`config.mk`:
```
export PLATFORM = ihp-sg13g2
export DESIGN_NAME = bus_rx_endpoint
export DESIGN_NICKNAME = d
export VERILOG_FILES = /design/src/rtl/bus_pkg.sv /design/src/rtl/bus_sync_fifo.sv /design/src/rtl/bus_rx_endpoint.sv
export SDC_FILE = /design/constraint.sdc
export NUM_CORES = 1
export LEC_CHECK = 0
export BUFFER_PORTS_ARGS = -buffer_cell sg13g2_buf_2
export CORE_ASPECT_RATIO = 1.25
export CORE_MARGIN = 22
export CORE_UTILIZATION = 42
export CTS_CLUSTER_DIAMETER = 100
export DETAILED_ROUTE_END_ITERATION = 16
export GPL_ROUTABILITY_DRIVEN = 0
export HOLD_SLACK_MARGIN = 0.15
export PLACE_DENSITY_LB_ADDON = 0.05
export SKIP_LAST_GASP = 1
export SLEW_MARGIN = 10
export SYNTH_ARGS = -nofsm -noshare
export SYNTH_HDL_FRONTEND = slang
export SYNTH_SLANG_ARGS = --single-unit
```
`constraint.sdc`:
```
create_clock -name clk -period 1.56 [get_ports clk]
set_clock_uncertainty 0.1 [all_clocks]
set_input_delay 0.234 -clock clk [delete_from_list [all_inputs] [get_ports clk]]
set_output_delay 0.234 -clock clk [all_outputs]
set_load 0.01 [all_outputs]
```
`src/rtl/bus_pkg.sv`:
```
// Shared definitions for the bus receive path: address constants, the
// destination-extraction helper and the saturating event-counter type.
package bus_pkg;

   localparam int ID_W = 8;
   localparam logic [ID_W-1:0] BCAST_ID = 8'hFF;

   // Widest packet the helper accepts; callers left-align into this width.
   localparam int MAX_PKT_W = 1024;

   typedef logic [7:0] sat_cnt_t;

   // Destination ID is the top ID_W bits of a left-aligned packet.
   function automatic logic [ID_W-1:0] get_dest(input logic [MAX_PKT_W-1:0] pkt);
      return pkt[MAX_PKT_W-1 -: ID_W];
   endfunction

   // Increment that sticks at all-ones instead of wrapping.
   function automatic sat_cnt_t sat_inc(input sat_cnt_t c);
      if (c == 8'hFF) begin
         return c;
      end else begin
         return c + 8'd1;
      end
   endfunction

endpackage

```
`src/rtl/bus_sync_fifo.sv`:
```
// Show-ahead synchronous FIFO. Occupancy is tracked explicitly; a read in the
// same cycle frees a slot so a write into a full FIFO can still land.
module bus_sync_fifo #(
   parameter int width = 16,
   parameter int depth = 8
) (
   input  logic                     clk,
   input  logic                     reset,
   input  logic                     wr_en,
   input  logic [width-1:0]         wr_data,
   input  logic                     rd_en,
   output logic [width-1:0]         rd_data,
   output logic                     not_empty,
   output logic                     full,
   output logic [$clog2(depth):0]   count,
   output logic                     drop
);

   localparam int PW = $clog2(depth);
   localparam int CW = PW + 1;
   localparam logic [CW-1:0] FULL_CNT = CW'(depth);

   logic [width-1:0] mem_r [depth];
   logic [PW-1:0]    wr_ptr_r;
   logic [PW-1:0]    rd_ptr_r;
   logic [CW-1:0]    count_r;
   logic             do_read_s;
   logic             do_write_s;

   // Decide which accesses are honoured; reads on empty are ignored.
   always_comb begin
      do_read_s  = 1'b0;
      do_write_s = 1'b0;
      drop       = 1'b0;
      if (rd_en && (count_r != CW'(0))) begin
         do_read_s = 1'b1;
      end else begin
         do_read_s = 1'b0;
      end
      if (wr_en && ((count_r != FULL_CNT) || do_read_s)) begin
         do_write_s = 1'b1;
      end else if (wr_en) begin
         drop = 1'b1;
      end else begin
         do_write_s = 1'b0;
      end
   end

   // Pointer and occupancy registers; reset discards all stored entries.
   always_ff @(posedge clk or posedge reset) begin
      if (reset) begin
         wr_ptr_r <= PW'(0);
         rd_ptr_r <= PW'(0);
         count_r  <= CW'(0);
      end else begin
         if (do_write_s) begin
            wr_ptr_r <= wr_ptr_r + PW'(1);
         end
         if (do_read_s) begin
            rd_ptr_r <= rd_ptr_r + PW'(1);
         end
         case ({do_write_s, do_read_s})
            2'b10:   count_r <= count_r + CW'(1);
            2'b01:   count_r <= count_r - CW'(1);
            default: count_r <= count_r;
         endcase
      end
   end

   // Storage array is deliberately not cleared by reset.
   always_ff @(posedge clk) begin
      if (do_write_s && !reset) begin
         mem_r[wr_ptr_r] <= wr_data;
      end
   end

   assign count     = count_r;
   assign not_empty = (count_r != CW'(0));
   assign full      = (count_r == FULL_CNT);
   assign rd_data   = not_empty ? mem_r[rd_ptr_r] : {width{1'b0}};

endmodule

```
`src/rtl/bus_rx_endpoint.sv`:
```
// Receiving endpoint for one bus output port: filters packets by destination
// ID (own ID or broadcast), queues accepted packets, and counts drops.
module bus_rx_endpoint
   import bus_pkg::*;
#(
   parameter int              width = 16,
   parameter int              depth = 8,
   parameter logic [ID_W-1:0] id    = 8'd0
) (
   input  logic                     clk,
   input  logic                     reset,
   input  logic                     push,
   input  logic [width-1:0]         D_push,
   input  logic                     pop,
   output logic [width-1:0]         D_pop,
   output logic                     pndng,
   output logic                     full,
   output logic [$clog2(depth):0]   count,
   output logic [7:0]               ovf_cnt,
   output logic [7:0]               misroute_cnt
);

   logic [ID_W-1:0] dest_s;
   logic            accept_s;
   logic            misroute_s;
   logic            drop_s;
   sat_cnt_t        ovf_cnt_r;
   sat_cnt_t        misroute_cnt_r;
   sat_cnt_t        ovf_cnt_nxt_s;
   sat_cnt_t        misroute_cnt_nxt_s;

   assign dest_s = get_dest({D_push, {(MAX_PKT_W-width){1'b0}}});

   // Address filter: own ID or broadcast goes to the FIFO, anything else is a misroute.
   always_comb begin
      accept_s   = 1'b0;
      misroute_s = 1'b0;
      if (push && ((dest_s == id) || (dest_s == BCAST_ID))) begin
         accept_s = 1'b1;
      end else if (push) begin
         misroute_s = 1'b1;
      end else begin
         accept_s = 1'b0;
      end
   end

   bus_sync_fifo #(
      .width (width),
      .depth (depth)
   ) u_fifo (
      .clk       (clk),
      .reset     (reset),
      .wr_en     (accept_s),
      .wr_data   (D_push),
      .rd_en     (pop),
      .rd_data   (D_pop),
      .not_empty (pndng),
      .full      (full),
      .count     (count),
      .drop      (drop_s)
   );

   // Next values of the two drop counters, saturating at 255.
   always_comb begin
      ovf_cnt_nxt_s      = ovf_cnt_r;
      misroute_cnt_nxt_s = misroute_cnt_r;
      if (drop_s) begin
         ovf_cnt_nxt_s = sat_inc(ovf_cnt_r);
      end else begin
         ovf_cnt_nxt_s = ovf_cnt_r;
      end
      if (misroute_s) begin
         misroute_cnt_nxt_s = sat_inc(misroute_cnt_r);
      end else begin
         misroute_cnt_nxt_s = misroute_cnt_r;
      end
   end

   // Drop counters clear only on reset.
   always_ff @(posedge clk or posedge reset) begin
      if (reset) begin
         ovf_cnt_r      <= 8'd0;
         misroute_cnt_r <= 8'd0;
      end else begin
         ovf_cnt_r      <= ovf_cnt_nxt_s;
         misroute_cnt_r <= misroute_cnt_nxt_s;
      end
   end

   assign ovf_cnt      = ovf_cnt_r;
   assign misroute_cnt = misroute_cnt_r;

endmodule

```
== Word-level counts from Yosys, hierarchy flattened ==
Memory sizes are Yosys's and may differ from the RTL's.
Cells that the tools add are included.

* Bits in writable memories: 128
* Memories kept: 1
* Input port bits: 20
* Bits in registers: 26
* Output and inout bits: 38
* Logic and storage cells: 44

{| class="wikitable"
|+ Memories
! name !! depth !! width !! read ports !! clocked after memory_dff !! wr ports !! RTL line !! source
|-
| u_fifo.mem_r || 8 || 16 || 1 || 0 || 1 || bus_sync_fifo.sv:23 || <nowiki>logic [width-1:0] mem_r [depth];</nowiki>
|}

* Reduce and logical (&&, ||, !) cells: 12
* Eq/ne operators: 7
* Multiplexer cells: 11
* Add/subtract/negate cells: 6
* Bitwise operators: 2

{| class="wikitable"
|+ Operators with widths
! kind !! count
|-
| == test 8 bit, second input constant || 3
|-
| adder 8 x 1 -> 8 bit, second input constant || 2
|-
| 2-to-1 mux 16 bit || 1
|-
| 2-to-1 mux 1 bit || 9
|-
| logical NOT 8 bit || 1
|-
| case mux 4 bit (2 select lines) || 1
|-
| adder 3 x 1 -> 3 bit, second input constant || 2
|-
| adder 4 x 1 -> 4 bit, second input constant || 1
|-
| == test 4 bit, second input constant || 1
|-
| logical AND 1 bit || 4
|-
| != test 4 bit, second input constant || 1
|-
| AND reduction 2 bit || 2
|-
| nonzero test 4 bit || 1
|-
| subtractor 4 x 1 -> 4 bit, second input constant || 1
|-
| == test 2 x 1 -> 1 bit, second input constant || 1
|-
| == test 2 bit, second input constant || 1
|-
| logical OR 1 bit || 2
|-
| inverter 1 bit || 2
|-
| nonzero test 2 bit || 1
|-
| logical NOT 1 bit || 1
|}

== Longest topological paths before layout ==
Gate-level depths: netlist of run 1.

* Word-level depth: 9
* Depth in mapped cells: 10
* Mapped depth without buffers: 5

== By module ==
A second synthesis of run 1 with hierarchy kept.

* Cell total of the unflattened synthesis: 523
* Area, all modules: 13445.7 um2

{| class="wikitable"
|+ By module, submodules not included
! module !! area each (um2) !! cells each !! instances !! seq. area each (um2)
|-
| bus_sync_fifo || 12059.6 || 447 || 1 || 6760.5
|-
| bus_rx_endpoint || 1386.2 || 76 || 1 || 783.8
|}

== Least setup slack after synthesis of run 1 ==
Ideal clock, no wire load.

* Kind: input-to-reg
* Start point: input port reset
* End point: memory u_fifo.mem_r[3][14]
* Data arrival time: 1.329 ns
* Setup time: 0.117 ns
* Stages: 7
* Required time: 1.343 ns
* Slack: 0.013 ns
* Path buffers: 2
* Path through: inv_1 > nand4_1 > or4_1 > buf_4 > or2_1 > buf_2 > nand2_1

* Word-level cells in the longest chain between the ends: 4

{| class="wikitable"
|+ Ends and longest elaborated chain
! what !! RTL line !! source
|-
| from (decl) || bus_rx_endpoint.sv:11 || <nowiki>input logic reset,</nowiki>
|-
| logical NOT 1 bit (no line) || n/a ||
|-
| logical AND 1 bit || bus_sync_fifo.sv:72 || <nowiki>if (do_write_s && !reset) begin</nowiki>
|-
| 2-to-1 mux 1 bit || bus_sync_fifo.sv:72 ||
|-
| 2-to-1 mux 1 bit (implied by the code) || bus_sync_fifo.sv:73 || <nowiki>mem_r[wr_ptr_r] <= wr_data;</nowiki>
|-
| to (decl) || bus_sync_fifo.sv:23 ||
|}

No other way between the ends.

== Worst setup path after layout of run 1 ==
* Start point: register u_fifo.rd_ptr_r[0]
* End point: output port D_pop[1]

* Word-level cells in the longest chain between the ends: 2

{| class="wikitable"
|+ Ends and longest elaborated chain
! what !! RTL line !! source
|-
| from (decl) || bus_sync_fifo.sv:25 || <nowiki>logic [PW-1:0] rd_ptr_r;</nowiki>
|-
| from (signal assigned) || bus_sync_fifo.sv:60 || <nowiki>rd_ptr_r <= rd_ptr_r + PW'(1);</nowiki>
|-
| memory (8 x 16 bit) || n/a ||
|-
| 2-to-1 mux 16 bit || bus_sync_fifo.sv:80 || <nowiki>assign rd_data = not_empty ? mem_r[rd_ptr_r] : {width{1'b0}};</nowiki>
|-
| to (decl) || bus_rx_endpoint.sv:15 || <nowiki>output logic [width-1:0] D_pop,</nowiki>
|}

No other way between the ends.

==> impl_summary.txt, run 1 <==
----------------------------------------------------
[Synth]
  Yosys top cell by area ... sg13g2_dfrbpq_1
  Library cells used by synthesis ... 36
  Area share of the largest cell type after synthesis ... 56.4%
  Post-Synthesis Mean Instance Area ... 22.4 um^2
  Yosys reg bits ... 154
  Yosys synthesis warning count ... 1
  Dominant register cell in the synthesized netlist ... sg13g2_dfrbpq_1
  Fraction of the yosys area taken by sequential cells ... 56.4%
  Synthesized area ... 13400 um^2
  Number of standard cells after synthesis ... 597
  Cell types occupying the most area after synthesis ... sg13g2_dfrbpq_1 56%, sg13g2_mux2_1 10%, sg13g2_mux4_1 9.1%, sg13g2_nand2_1 3.3%, sg13g2_o21ai_1 2.0%

[Place]
  Number of port buffers ... 57
  Post-place setup slack ... -0.154 ns
  Placed cell area ... 15200 um^2
  Detailed placer's ending HPWL ... 19000 um

[Setup path]
  Type of destination of the critical path ... primary output
  Critical path startpoint category ... register
  Critical R2R Launch ... u_fifo.wr_ptr_r[1]$_DFFE_PP0P_
  Crit Reg-Reg Endpoint ... u_fifo.mem_r[7][11]$_DFFE_PP_
  Worst reg2reg setup slack ... 0.12 ns
  R2R depth ... 5
  Worst EP required ... 1.23 ns
  Data arrival, critical path ... 1.25 ns
  Path type of the worst setup path ... register to primary output
  Worst path max stage delay ... 0.22 ns
  Largest fanout on the critical path ... 7
  CP Cell Sequence ... buf_16 -> buf_16 -> buf_2 -> mux4_1 -> nand2_1 -> a21oi_2 -> buf_2
  Slowest cell on the critical path ... sg13g2_mux4_1

[Routing]
  Metal3 Wirelength ... 10600 um
  Sum of routed wire segments on Metal2 ... 14100 um
  Antenna-violating nets left ... 0
  1st-iter DRT viols ... 219
  Final WL ... 25200 um
  Average via count per standard cell ... 5.57
  Vias after detailed routing ... 5000
  Detailed-router iteration count before antenna repair ... 5
  Drt wl/cell ... 28.1 um
  Routed wire length on Metal4 ... 588 um
  Final routed DRC violation total ... 0

[Clock network]
  Worst-skew pair later-pin latency ... 0.37 ns
  Number of H-tree levels ... 5
  Clk root buf ... sg13g2_buf_8
  Number of CTS-inserted buffers ... 49
  CTS sink count ... 154
  TritonCTS clock tree ... built
  Max Buffers Root-to-Sink ... 3
  Clock transition at the registers of the reported paths ... 0.03 ns

[Flow run]
  Number of violations of the max-capacitance limit ... 0

[Timing]
  Final Hold Vio Count ... 0
  Tcrit/Tclk final ... 102%
  Final critical-path setup slack ... -0.0278 ns
  RSZ-0062 raised after global routing ... true
  Highest clock rate ... 630 MHz
  Worst hold-check slack ... 0.186 ns
  Setup total negative slack ... -0.0485 ns
  Number of max-fanout violations in the final report ... 1
  Final setup vio count ... 3
  Number of pins exceeding their max-slew limit in the final report ... 0
  Tightest slew margin relative to the limit ... 90.6%
  Actual slew at the worst max-slew pin ... 0.236 ns
  Tmin final ... 1.59 ns

[Die]
  Standard-cell row count ... 52
  Initial core utilization ... 42.7%
  Area enclosed by the die boundary ... 49600 um^2
  Placeable core region ... 31300 um^2
  Total number of tap cells ... 0
  I/O Pins ... 58
  Y dimension of the die ... 243 um
  Die width ... 204 um

[Hold path]
  Hold Crit Start ... u_fifo.mem_r[0][14]$_DFFE_PP_
  Worst hold path cell count ... 2
  Hold Path Class ... register to register
  End point of the worst hold path ... u_fifo.mem_r[0][14]$_DFFE_PP_

[Global route]
  Wire length of the first global-routing pass ... 39600 um
  Number of antenna violations at the first check in global routing ... 0
  Number of global-route vias before repair ... 5516
  Global-route congestion overflow total ... 0
  Total Routing Usage GR ... 7.07%
  Largest net degree at the start of global routing ... 17

[Layout]
  Sequential cell area ... 7550 um^2
  Post-layout nets ... 913
  Layout-stage area growth over the synthesis result ... 31.1%
  Post-route design area ... 17500 um^2
  Area used by multi-input combinational logic ... 5150 um^2
  Number of diodes added for antenna fixing ... 0
  Share of layout cells above drive strength 1 ... 21.2%
  Utilization of the core after routing ... 56.0%
  Count of fill cells added during filler insertion ... 1653

[Pwr]
  Maximum ir drop on the vdd rail ... 25900 uV
  Power density of the placed cells ... 736 nW/um^2
  Leak pwr ... 992 nW

[Status]
  Run status ... finished with violations
  Failing checks ... max-fanout violations, negative setup slack

----------------------------------------------------
-- layout by cell type, fill, tap and decap left out, drive strengths merged, types with 2 or more instances in the layout --
| master | netlist | layout |
|---|---|---|
| or2 | 7 | 7 |
| a21oi | 21 | 21 |
| xor2 | 2 | 2 |
| nor3 | 6 | 6 |
| mux4 | 32 | 32 |
| nor4 | 8 | 8 |
| nand3 | 8 | 8 |
| buf | 56 | 205 |
| and4 | 7 | 7 |
| o21ai | 30 | 30 |
| tiehi | 1 | 128 |
| a21o | 18 | 18 |
| mux2 | 75 | 75 |
| dfrbpq | 154 | 154 |
| nand2 | 60 | 60 |
| nand2b | 21 | 21 |
| nor2b | 3 | 3 |
| nand3b | 4 | 4 |
| inv | 33 | 39 |
| or4 | 9 | 9 |
| nor2 | 14 | 14 |
| nand4 | 6 | 6 |
| dlygate4sd3 | 0 | 18 |
| a22oi | 2 | 2 |
| and2 | 3 | 3 |
| xnor2 | 14 | 14 |
-- synthesized netlist by cell type, drive strengths merged (8+ instances only) --
cell and instances:
mux2 75, o21ai 30, nand2 60, nor4 8, nand3 8, mux4 32, or4 9, dfrbpq 154
nor2 14, a21oi 21, buf 56, nand2b 21, a21o 18, inv 33, xnor2 14
-- layer usage --
| metal | GRT usage [%] | share of wire (%) |
|---|---|---|
| Metal2 | 18.6 | 56 |
| Metal3 | 10.6 | 42 |
| Metal4 | 0 | 2.3 |
| Metal5 | 0 | 0 |
-- cell families (layout without fill, tap and decap cells) --
family / after synthesis / count (layout) / share of synthesized area [%]
simple gates: 158 / 158 / 11.2
flops: 154 / 154 / 56.4
mux: 107 / 107 / 19.3
buf+inv: 89 / 262 / 5.79
compound gates: 72 / 72 / 5.44
xor+xnor: 16 / 16 / 1.74
other cells: 1 / 128 / 0.0543
-- worst max path at each step --
stage / from / end / slack [ns] / depth (start not counted)
final: u_fifo.rd_ptr_r[0]$_DFFE_PP0P_ / D_pop[1] / -0.03 / 7
after global routing: u_fifo.rd_ptr_r[0]$_DFFE_PP0P_ / D_pop[13] / -0.11 / 6
after CTS: u_fifo.rd_ptr_r[0]$_DFFE_PP0P_ / D_pop[9] / -0.05 / 6
after detailed placement: D_push[15] / u_fifo.mem_r[1][12]$_DFFE_PP_ / -0.15 / 7
after global placement: D_push[15] / u_fifo.mem_r[1][8]$_DFFE_PP_ / -0.15 / 7
after floorplan: reset / u_fifo.mem_r[3][14]$_DFFE_PP_ / 0.01 / 7
-- area by class of cell --
class	instances	share of cell area, %
Clock buffer	49	8.58
Clock inverter	6	0.186
Inverter	33	1.06
Multi-Input combinational cell	353	29.4
Sequential cell	154	43.1
Tie cell	128	5.30
Timing Repair Buffer	174	12.4
-- report_power, final --
group          internal, mW  switching (mW)
sequential             5.54           0.141
clock                  3.05            1.33
combinational          1.78            1.06
total                  10.4            2.53
-- metrics by stage --
| step | total power, mW | instances |
|---|---|---|
| finish | 12.9 | 897 |
| global route | 13.4 | 897 |
| CTS | 12.9 | 890 |
| detailed placement | 8.05 | 812 |
| global placement | 8.02 | 811 |
| floorplan | 7.38 | 724 |
-- critical path, delay by kind of cell, from the launching register on --
| family | cells | cell delay [ns] |
|---|---|---|
| buf+inv | 4 | 0.35 |
| mux | 1 | 0.22 |
| flops | 1 | 0.21 |
| simple gates | 1 | 0.05 |
| compound gates | 1 | 0.05 |
-- flip-flops by register name, indices dropped and copies added, names as in the netlist --
name	cells
u_fifo.wr_ptr_r	3
u_fifo.mem_r	128
u_fifo.rd_ptr_r	3
u_fifo.count	4
ovf_cnt	8
misroute_cnt	8
-- timing repair --
action	in CTS	in global routing
gates resized for setup	47	17
pin swaps	7	5
setup buffers	5	7
endpoints found under the setup margin	17	21
hold endpoints to repair	79	0
hold buffers	18	0
No activity file was read; power rests on OpenSTA's default activity.
==> run 2: changes to the inputs <==
--- a/config.mk
+++ b/config.mk
@@ -15,7 +15,8 @@
 export HOLD_SLACK_MARGIN = 0.15
 export PLACE_DENSITY_LB_ADDON = 0.05
 export SKIP_LAST_GASP = 1
-export SLEW_MARGIN = 10
+export SLEW_MARGIN = 0
 export SYNTH_ARGS = -nofsm -noshare
 export SYNTH_HDL_FRONTEND = slang
+export SYNTH_HIERARCHICAL = 1
 export SYNTH_SLANG_ARGS = --single-unit
==> impl_summary.txt, run 2 <==
----------------------------------------------------
[Place]
  Placed cell area ... 14800 um^2
  Number of port buffers ... 57
  Cells after DPL ... 723
  Detailed placer's ending HPWL ... 17700 um
  Post-place setup slack ... -0.145 ns

[Setup path]
  Worst reg2reg setup slack ... 0.08 ns
  Worst EP required ... 1.23 ns
  Critical path startpoint category ... register
  Critical R2R Launch ... u_fifo/count[3]$_DFFE_PP0P_
  Path type of the worst setup path ... register to primary output
  Type of destination of the critical path ... primary output
  Cell with the most instances on the worst path ... sg13g2_buf_2
  Data arrival, critical path ... 1.32 ns
  CP Cell Sequence ... nor4_2 -> buf_2 -> nor2_2 -> buf_8 -> buf_2 -> a22oi_1 -> inv_1 -> buf_2
  CP Buf/Inv Count ... 5
  Largest fanout on the critical path ... 6
  Kind of cell with the highest combined delay on the critical path ... buffers and inverters
  Worst path max stage delay ... 0.18 ns
  R2R depth ... 7
  Slowest cell on the critical path ... sg13g2_dfrbpq_1
  Crit Reg-Reg Endpoint ... u_fifo/mem_r[6][2]$_DFFE_PP_

[Routing]
  1st-iter DRT viols ... 174
  Antenna-violating nets left ... 0
  Detailed-router iteration count before antenna repair ... 4
  Vias after detailed routing ... 4679
  Drt wl/cell ... 30.0 um
  Final routed DRC violation total ... 0
  Average via count per standard cell ... 5.84
  Final WL ... 24000 um

[Layout]
  Post-layout nets ... 817
  Number of diodes added for antenna fixing ... 0
  Layout-stage area growth over the synthesis result ... 25.0%
  Commonest non-fill, non-tap cells in the layout ... 151 x sg13g2_dfrbpq_1, 129 x sg13g2_mux2_1, 128 x sg13g2_tiehi, 68 x sg13g2_buf_2, 46 x sg13g2_buf_8
  Post-route design area ... 16800 um^2
  Area used by multi-input combinational logic ... 4980 um^2
  Commonest non-fill, non-tap cell in the layout ... sg13g2_dfrbpq_1
  Reg with most FFs ... u_fifo/mem_r
  Number of non-filler instances in the completed layout ... 801
  Share of layout cells above drive strength 1 ... 20.6%
  Number of flip-flops in the largest register ... 128
  Count of fill cells added during filler insertion ... 1660
  Sequential cell area ... 7550 um^2
  Utilization of the core after routing ... 53.5%

[Clock network]
  Number of H-tree levels ... 5
  TritonCTS clock tree ... built
  Max Buffers Root-to-Sink ... 3
  CTS sink count ... 154
  Number of CTS-inserted buffers ... 49
  Clock transition at the registers of the reported paths ... 0.03 ns
  Worst-skew pair later-pin latency ... 0.37 ns
  Clk root buf ... sg13g2_buf_8

[Timing]
  RSZ-0062 raised after global routing ... true
  Number of pins exceeding their max-slew limit in the final report ... 0
  Worst hold-check slack ... 0.175 ns
  Highest clock rate ... 606 MHz
  Final setup vio count ... 16
  Setup total negative slack ... -0.690 ns
  Final Hold Vio Count ... 0
  Tcrit/Tclk final ... 106%
  Actual slew at the worst max-slew pin ... 0.275 ns
  Tightest slew margin relative to the limit ... 89.0%
  Number of max-fanout violations in the final report ... 1
  Final critical-path setup slack ... -0.0890 ns
  Tmin final ... 1.65 ns

[Synth]
  Cell types occupying the most area after synthesis ... sg13g2_dfrbpq_1 56%, sg13g2_mux2_1 17%, sg13g2_mux4_1 9.1%, sg13g2_buf_8 2.8%, sg13g2_a22oi_1 1.7%
  Post-Synthesis Mean Instance Area ... 25.7 um^2
  Mux cell area share after synthesis ... 26.8%
  Synthesized area ... 13400 um^2
  Post-synthesis share of cell area spent on and, or, nand and nor gates ... 5.53%
  Yosys reg bits ... 154
  Area share of xor/xnor cells in the synthesized design ... 1.30%
  Number of standard cells after synthesis ... 523
  Count leader, synth ... sg13g2_dfrbpq_1
  Library cells used by synthesis ... 37
  Yosys synthesis warning count ... 4
  Compound-gate portion of the synthesized area ... 3.18%
  Dominant register cell in the synthesized netlist ... sg13g2_dfrbpq_1
  Largest family of logic cells by synthesized area ... multiplexers
  Area share of the largest cell type after synthesis ... 56.1%
  Yosys top cell by area ... sg13g2_dfrbpq_1
  Most instantiated cells after synthesis ... 154 x sg13g2_dfrbpq_1, 129 x sg13g2_mux2_1, 32 x sg13g2_mux4_1
  Fraction of the yosys area taken by sequential cells ... 56.1%

[Pwr]
  Power density of the placed cells ... 700 nW/um^2
  Maximum ir drop on the vdd rail ... 6880 uV
  Leak pwr ... 1030 nW
  Power, Total ... 11.8 mW

[Hold path]
  Hold Crit Start ... D_push[11]
  Worst hold path cell count ... 3
  End point of the worst hold path ... u_fifo/mem_r[0][11]$_DFFE_PP_
  Hold Path Class ... input pin to register

[Flow run]
  Number of violations of the max-capacitance limit ... 0

[Global route]
  Total Routing Usage GR ... 6.71%
  Most Used Layer, Global Route ... Metal2
  GR Util Metal2 ... 17.2%
  Metal4 Usage GRT ... 0.0362%
  Global-route congestion overflow total ... 0
  GR Layer Usage Metal3 ... 10.4%
  Largest net degree at the start of global routing ... 17
  Wire length of the first global-routing pass ... 37300 um
  Number of antenna violations at the first check in global routing ... 0
  Number of global-route vias before repair ... 5217

[Die]
  Placeable core region ... 31400 um^2
  Area enclosed by the die boundary ... 49800 um^2
  Initial core utilization ... 42.8%
  Die width ... 204 um
  Total number of tap cells ... 0
  Y dimension of the die ... 244 um
  I/O Pins ... 58
  Standard-cell row count ... 52

[Status]
  Failing checks ... max-fanout violations, negative setup slack
  Run status ... finished with violations

----------------------------------------------------
## run 2: area by class of cell
cell class | count | share of cell area (%)
clock buffer | 49 | 8.95
clock inverter | 6 | 0.194
inverter | 26 | 0.852
multi-input combinational | 290 | 29.6
sequential | 154 | 44.9
tie | 128 | 5.52
timing repair buffer | 148 | 9.96
## run 2: report_power, final
part | total (mW) | internal, mW | switching [mW]
sequential | 5.70 | 5.56 | 0.136
combinational | 1.71 | 1.15 | 0.556
clock | 4.37 | 3.05 | 1.32
total | 11.8 | 9.76 | 2.01
## run 2: worst max path at each step
stage | startpoint | end | slack (ns) | depth (start not counted)
detailed placement | D_push[10] | ovf_cnt[4]$_DFFE_PP0P_ | -0.15 | 12
CTS | u_fifo/rd_ptr_r[0]$_DFFE_PP0P_ | D_pop[10] | -0.12 | 5
finish | u_fifo/count[3]$_DFFE_PP0P_ | D_pop[14] | -0.09 | 8
global route | u_fifo/count[3]$_DFFE_PP0P_ | D_pop[10] | -0.18 | 7
global placement | D_push[13] | ovf_cnt[7]$_DFFE_PP0P_ | -0.11 | 11
floorplan | D_push[13] | ovf_cnt[6]$_DFFE_PP0P_ | -0.002 | 10
## run 2: timing repair
action                                  CTS  global route
setup buffers                             6             5
endpoints found under the setup margin   16            61
pin swaps                                 8             6
hold endpoints to repair                 81             0
hold buffers                             13             0
gates resized for setup                  22             7
## run 2: cells by family (layout without fill, tap and decap cells)
kind of cell,after synthesis,count (layout)
compound gates,42,42
xor+xnor,12,12
buf+inv,78,229
flops,154,154
mux,163,163
other cells,1,128
simple gates,73,73
## run 2: tightest hold or removal path: stages
cell and delay (ns):
sg13g2_buf_2 0.07, sg13g2_buf_1 0.16, sg13g2_mux2_1 0.14
## run 2: layer usage
metal	share of wire (%)	routed length, um
Metal2	55	13300
Metal3	44	10500
Metal4	0.73	176
Metal5	0	0
==> run 3: changes to the inputs <==
--- a/config.mk
+++ b/config.mk
@@ -12,6 +12,7 @@
 export CTS_CLUSTER_DIAMETER = 100
 export DETAILED_ROUTE_END_ITERATION = 16
 export GPL_ROUTABILITY_DRIVEN = 0
+export GPL_TIMING_DRIVEN = 0
 export HOLD_SLACK_MARGIN = 0.15
 export PLACE_DENSITY_LB_ADDON = 0.05
 export SKIP_LAST_GASP = 1
==> impl_summary.txt, run 3 (synthesis gave the netlist of run 2 again) <==
----------------------------------------------------
[Timing]
  Actual slew at the worst max-slew pin ... 0.482 ns
  Tightest slew margin relative to the limit ... 80.8%
  Final critical-path setup slack ... -0.225 ns
  Final Hold Vio Count ... 0
  RSZ-0062 raised after global routing ... true
  Highest clock rate ... 560 MHz
  Setup total negative slack ... -2.99 ns
  Number of max-fanout violations in the final report ... 1
  Number of pins exceeding their max-slew limit in the final report ... 0
  Tcrit/Tclk final ... 114%
  Tmin final ... 1.78 ns
  Final setup vio count ... 17
  Worst hold-check slack ... 0.160 ns

[Clock network]
  Max Buffers Root-to-Sink ... 3
  Number of CTS-inserted buffers ... 49
  Clock transition at the registers of the reported paths ... 0.03 ns
  Clk root buf ... sg13g2_buf_8
  CTS sink count ... 154
  TritonCTS clock tree ... built
  Number of H-tree levels ... 5
  Worst-skew pair later-pin latency ... 0.37 ns

[Layout]
  Number of non-filler instances in the completed layout ... 830
  Post-layout nets ... 846
  Layout-stage area growth over the synthesis result ... 30.2%
  Share of layout cells above drive strength 1 ... 21.4%
  Commonest non-fill, non-tap cells in the layout ... 149 x sg13g2_dfrbpq_1, 129 x sg13g2_mux2_1, 128 x sg13g2_tiehi, 63 x sg13g2_buf_8, 57 x sg13g2_buf_2
  Number of diodes added for antenna fixing ... 0
  Utilization of the core after routing ... 55.7%
  Area used by multi-input combinational logic ... 4990 um^2
  Number of flip-flops in the largest register ... 128
  Commonest non-fill, non-tap cell in the layout ... sg13g2_dfrbpq_1
  Count of fill cells added during filler insertion ... 1638
  Reg with most FFs ... u_fifo/mem_r
  Sequential cell area ... 7550 um^2

[Hold path]
  Hold Path Class ... input pin to register
  End point of the worst hold path ... u_fifo/mem_r[7][14]$_DFFE_PP_
  Worst hold path cell count ... 3
  Hold Crit Start ... D_push[14]

[Die]
  Y dimension of the die ... 244 um
  Area enclosed by the die boundary ... 49800 um^2
  Total number of tap cells ... 0
  I/O Pins ... 58
  Die width ... 204 um
  Placeable core region ... 31400 um^2
  Initial core utilization ... 42.8%
  Standard-cell row count ... 52

[Status]
  Failing checks ... max-fanout violations, negative setup slack
  Run status ... finished with violations

[Pwr]
  Leak pwr ... 1000 nW
  Power density of the placed cells ... 681 nW/um^2
  Maximum ir drop on the vdd rail ... 5200 uV

[Routing]
  Average via count per standard cell ... 5.72
  1st-iter DRT viols ... 217
  Routed wire length on Metal4 ... 369 um
  Detailed-router iteration count before antenna repair ... 4
  Sum of routed wire segments on Metal2 ... 14200 um
  Final routed DRC violation total ... 0
  Final WL ... 25700 um
  Metal3 Wirelength ... 11100 um
  Vias after detailed routing ... 4748
  Drt wl/cell ... 30.9 um
  Antenna-violating nets left ... 0

[Place]
  Number of port buffers ... 48
  Post-place setup slack ... -0.679 ns
  Cells after DPL ... 721
  Detailed placer's ending HPWL ... 18400 um

[Global route]
  Number of global-route vias before repair ... 5226
  Global-route congestion overflow total ... 0
  Metal4 Usage GRT ... 0.0271%
  Largest net degree at the start of global routing ... 17
  Total Routing Usage GR ... 7.15%
  Most Used Layer, Global Route ... Metal2
  Number of antenna violations at the first check in global routing ... 0
  GR Layer Usage Metal3 ... 11.2%
  Wire length of the first global-routing pass ... 38800 um
  GR Util Metal2 ... 18.2%

[Setup path]
  Path type of the worst setup path ... register to primary output
  Critical R2R Launch ... u_fifo/count[3]$_DFFE_PP0P_
  Critical path startpoint category ... register
  Type of destination of the critical path ... primary output
  Data arrival, critical path ... 1.45 ns
  Crit Reg-Reg Endpoint ... u_fifo/mem_r[3][12]$_DFFE_PP_
  R2R depth ... 10
  Worst reg2reg setup slack ... 0.05 ns
  Worst EP required ... 1.23 ns
  Largest fanout on the critical path ... 8

[Flow run]
  Number of violations of the max-capacitance limit ... 0

----------------------------------------------------
run 3: cell count changes in the layout (fill, tap and decap cells not counted), moves of 2 or more:
cell	previous run	this run
sg13g2_buf_16	17	22
sg13g2_dlygate4sd3_1	13	17
sg13g2_dfrbpq_1	151	149
sg13g2_buf_1	38	54
sg13g2_buf_2	68	57
sg13g2_dfrbpq_2	3	5
sg13g2_buf_4	15	13
sg13g2_buf_8	46	63
run 3: how the worst max path moves through the flow:
stage,start,to,slack [ns],cells past startpoint
2_1_floorplan,D_push[13],ovf_cnt[6]$_DFFE_PP0P_,-0.002,10
3_3_place_gp,D_push[15],ovf_cnt[6]$_DFFE_PP0P_,-0.41,11
3_5_place_dp,D_push[14],u_fifo/mem_r[3][8]$_DFFE_PP_,-0.68,11
4_1_cts,u_fifo/count[2]$_DFFE_PP0P_,D_pop[4],-0.28,10
5_1_grt,u_fifo/count[2]$_DFFE_PP0P_,D_pop[4],-0.33,10
6_report,u_fifo/count[2]$_DFFE_PP0P_,D_pop[4],-0.22,10
run 3: critical path, stage by stage (launching register included):
cell and delay (ns):
sg13g2_dfrbpq_2 0.20, sg13g2_buf_16 0.08, sg13g2_nor4_2 0.15, sg13g2_inv_2 0.06, sg13g2_and2_1 0.10, sg13g2_buf_8 0.09, sg13g2_buf_16 0.07, sg13g2_buf_16 0.08
sg13g2_a22oi_1 0.12, sg13g2_inv_1 0.05, sg13g2_buf_2 0.09
run 3: per-layer routing:
layer / share of wire (%) / vias to the layer above
Metal3: 43 / 64
Metal2: 55 / 2159
Metal1: - / 2521
Metal5: 0.047 / -
Metal4: 1.4 / 4
run 3: metrics by stage:
stage / instance area [um^2] / power, mW
floorplan: 14400 / 6.96
global placement: 14800 / 7.32
detailed placement: 15000 / 7.39
CTS: 17300 / 12.0
global route: 17500 / 12.3
finish: 17500 / 11.9
run 3: timing repair:
action / in CTS / in global routing
endpoints found under the setup margin: 86 / 78
hold endpoints to repair: 98 / 3
setup buffers: 22 / 20
cloned: 0 / 0
gates resized for setup: 66 / 15
pin swaps: 11 / 15
hold buffers: 16 / 1
run 3: area by class of cell:
| type | count | share of cell area, % |
|---|---|---|
| Buffer | 48 | 4.76 |
| Clock buffer | 49 | 8.59 |
| Clock inverter | 6 | 0.187 |
| Inverter | 26 | 0.819 |
| Multi-Input combinational cell | 290 | 28.5 |
| Sequential cell | 154 | 43.2 |
| Tie cell | 128 | 5.31 |
| Timing Repair Buffer | 129 | 8.70 |
run 3: where the power goes:
| part | internal [mW] | switching (mW) |
|---|---|---|
| Sequential | 5.56 | 0.108 |
| Combinational | 1.20 | 0.666 |
| Clock | 3.05 | 1.34 |
| Total | 9.81 | 2.11 |
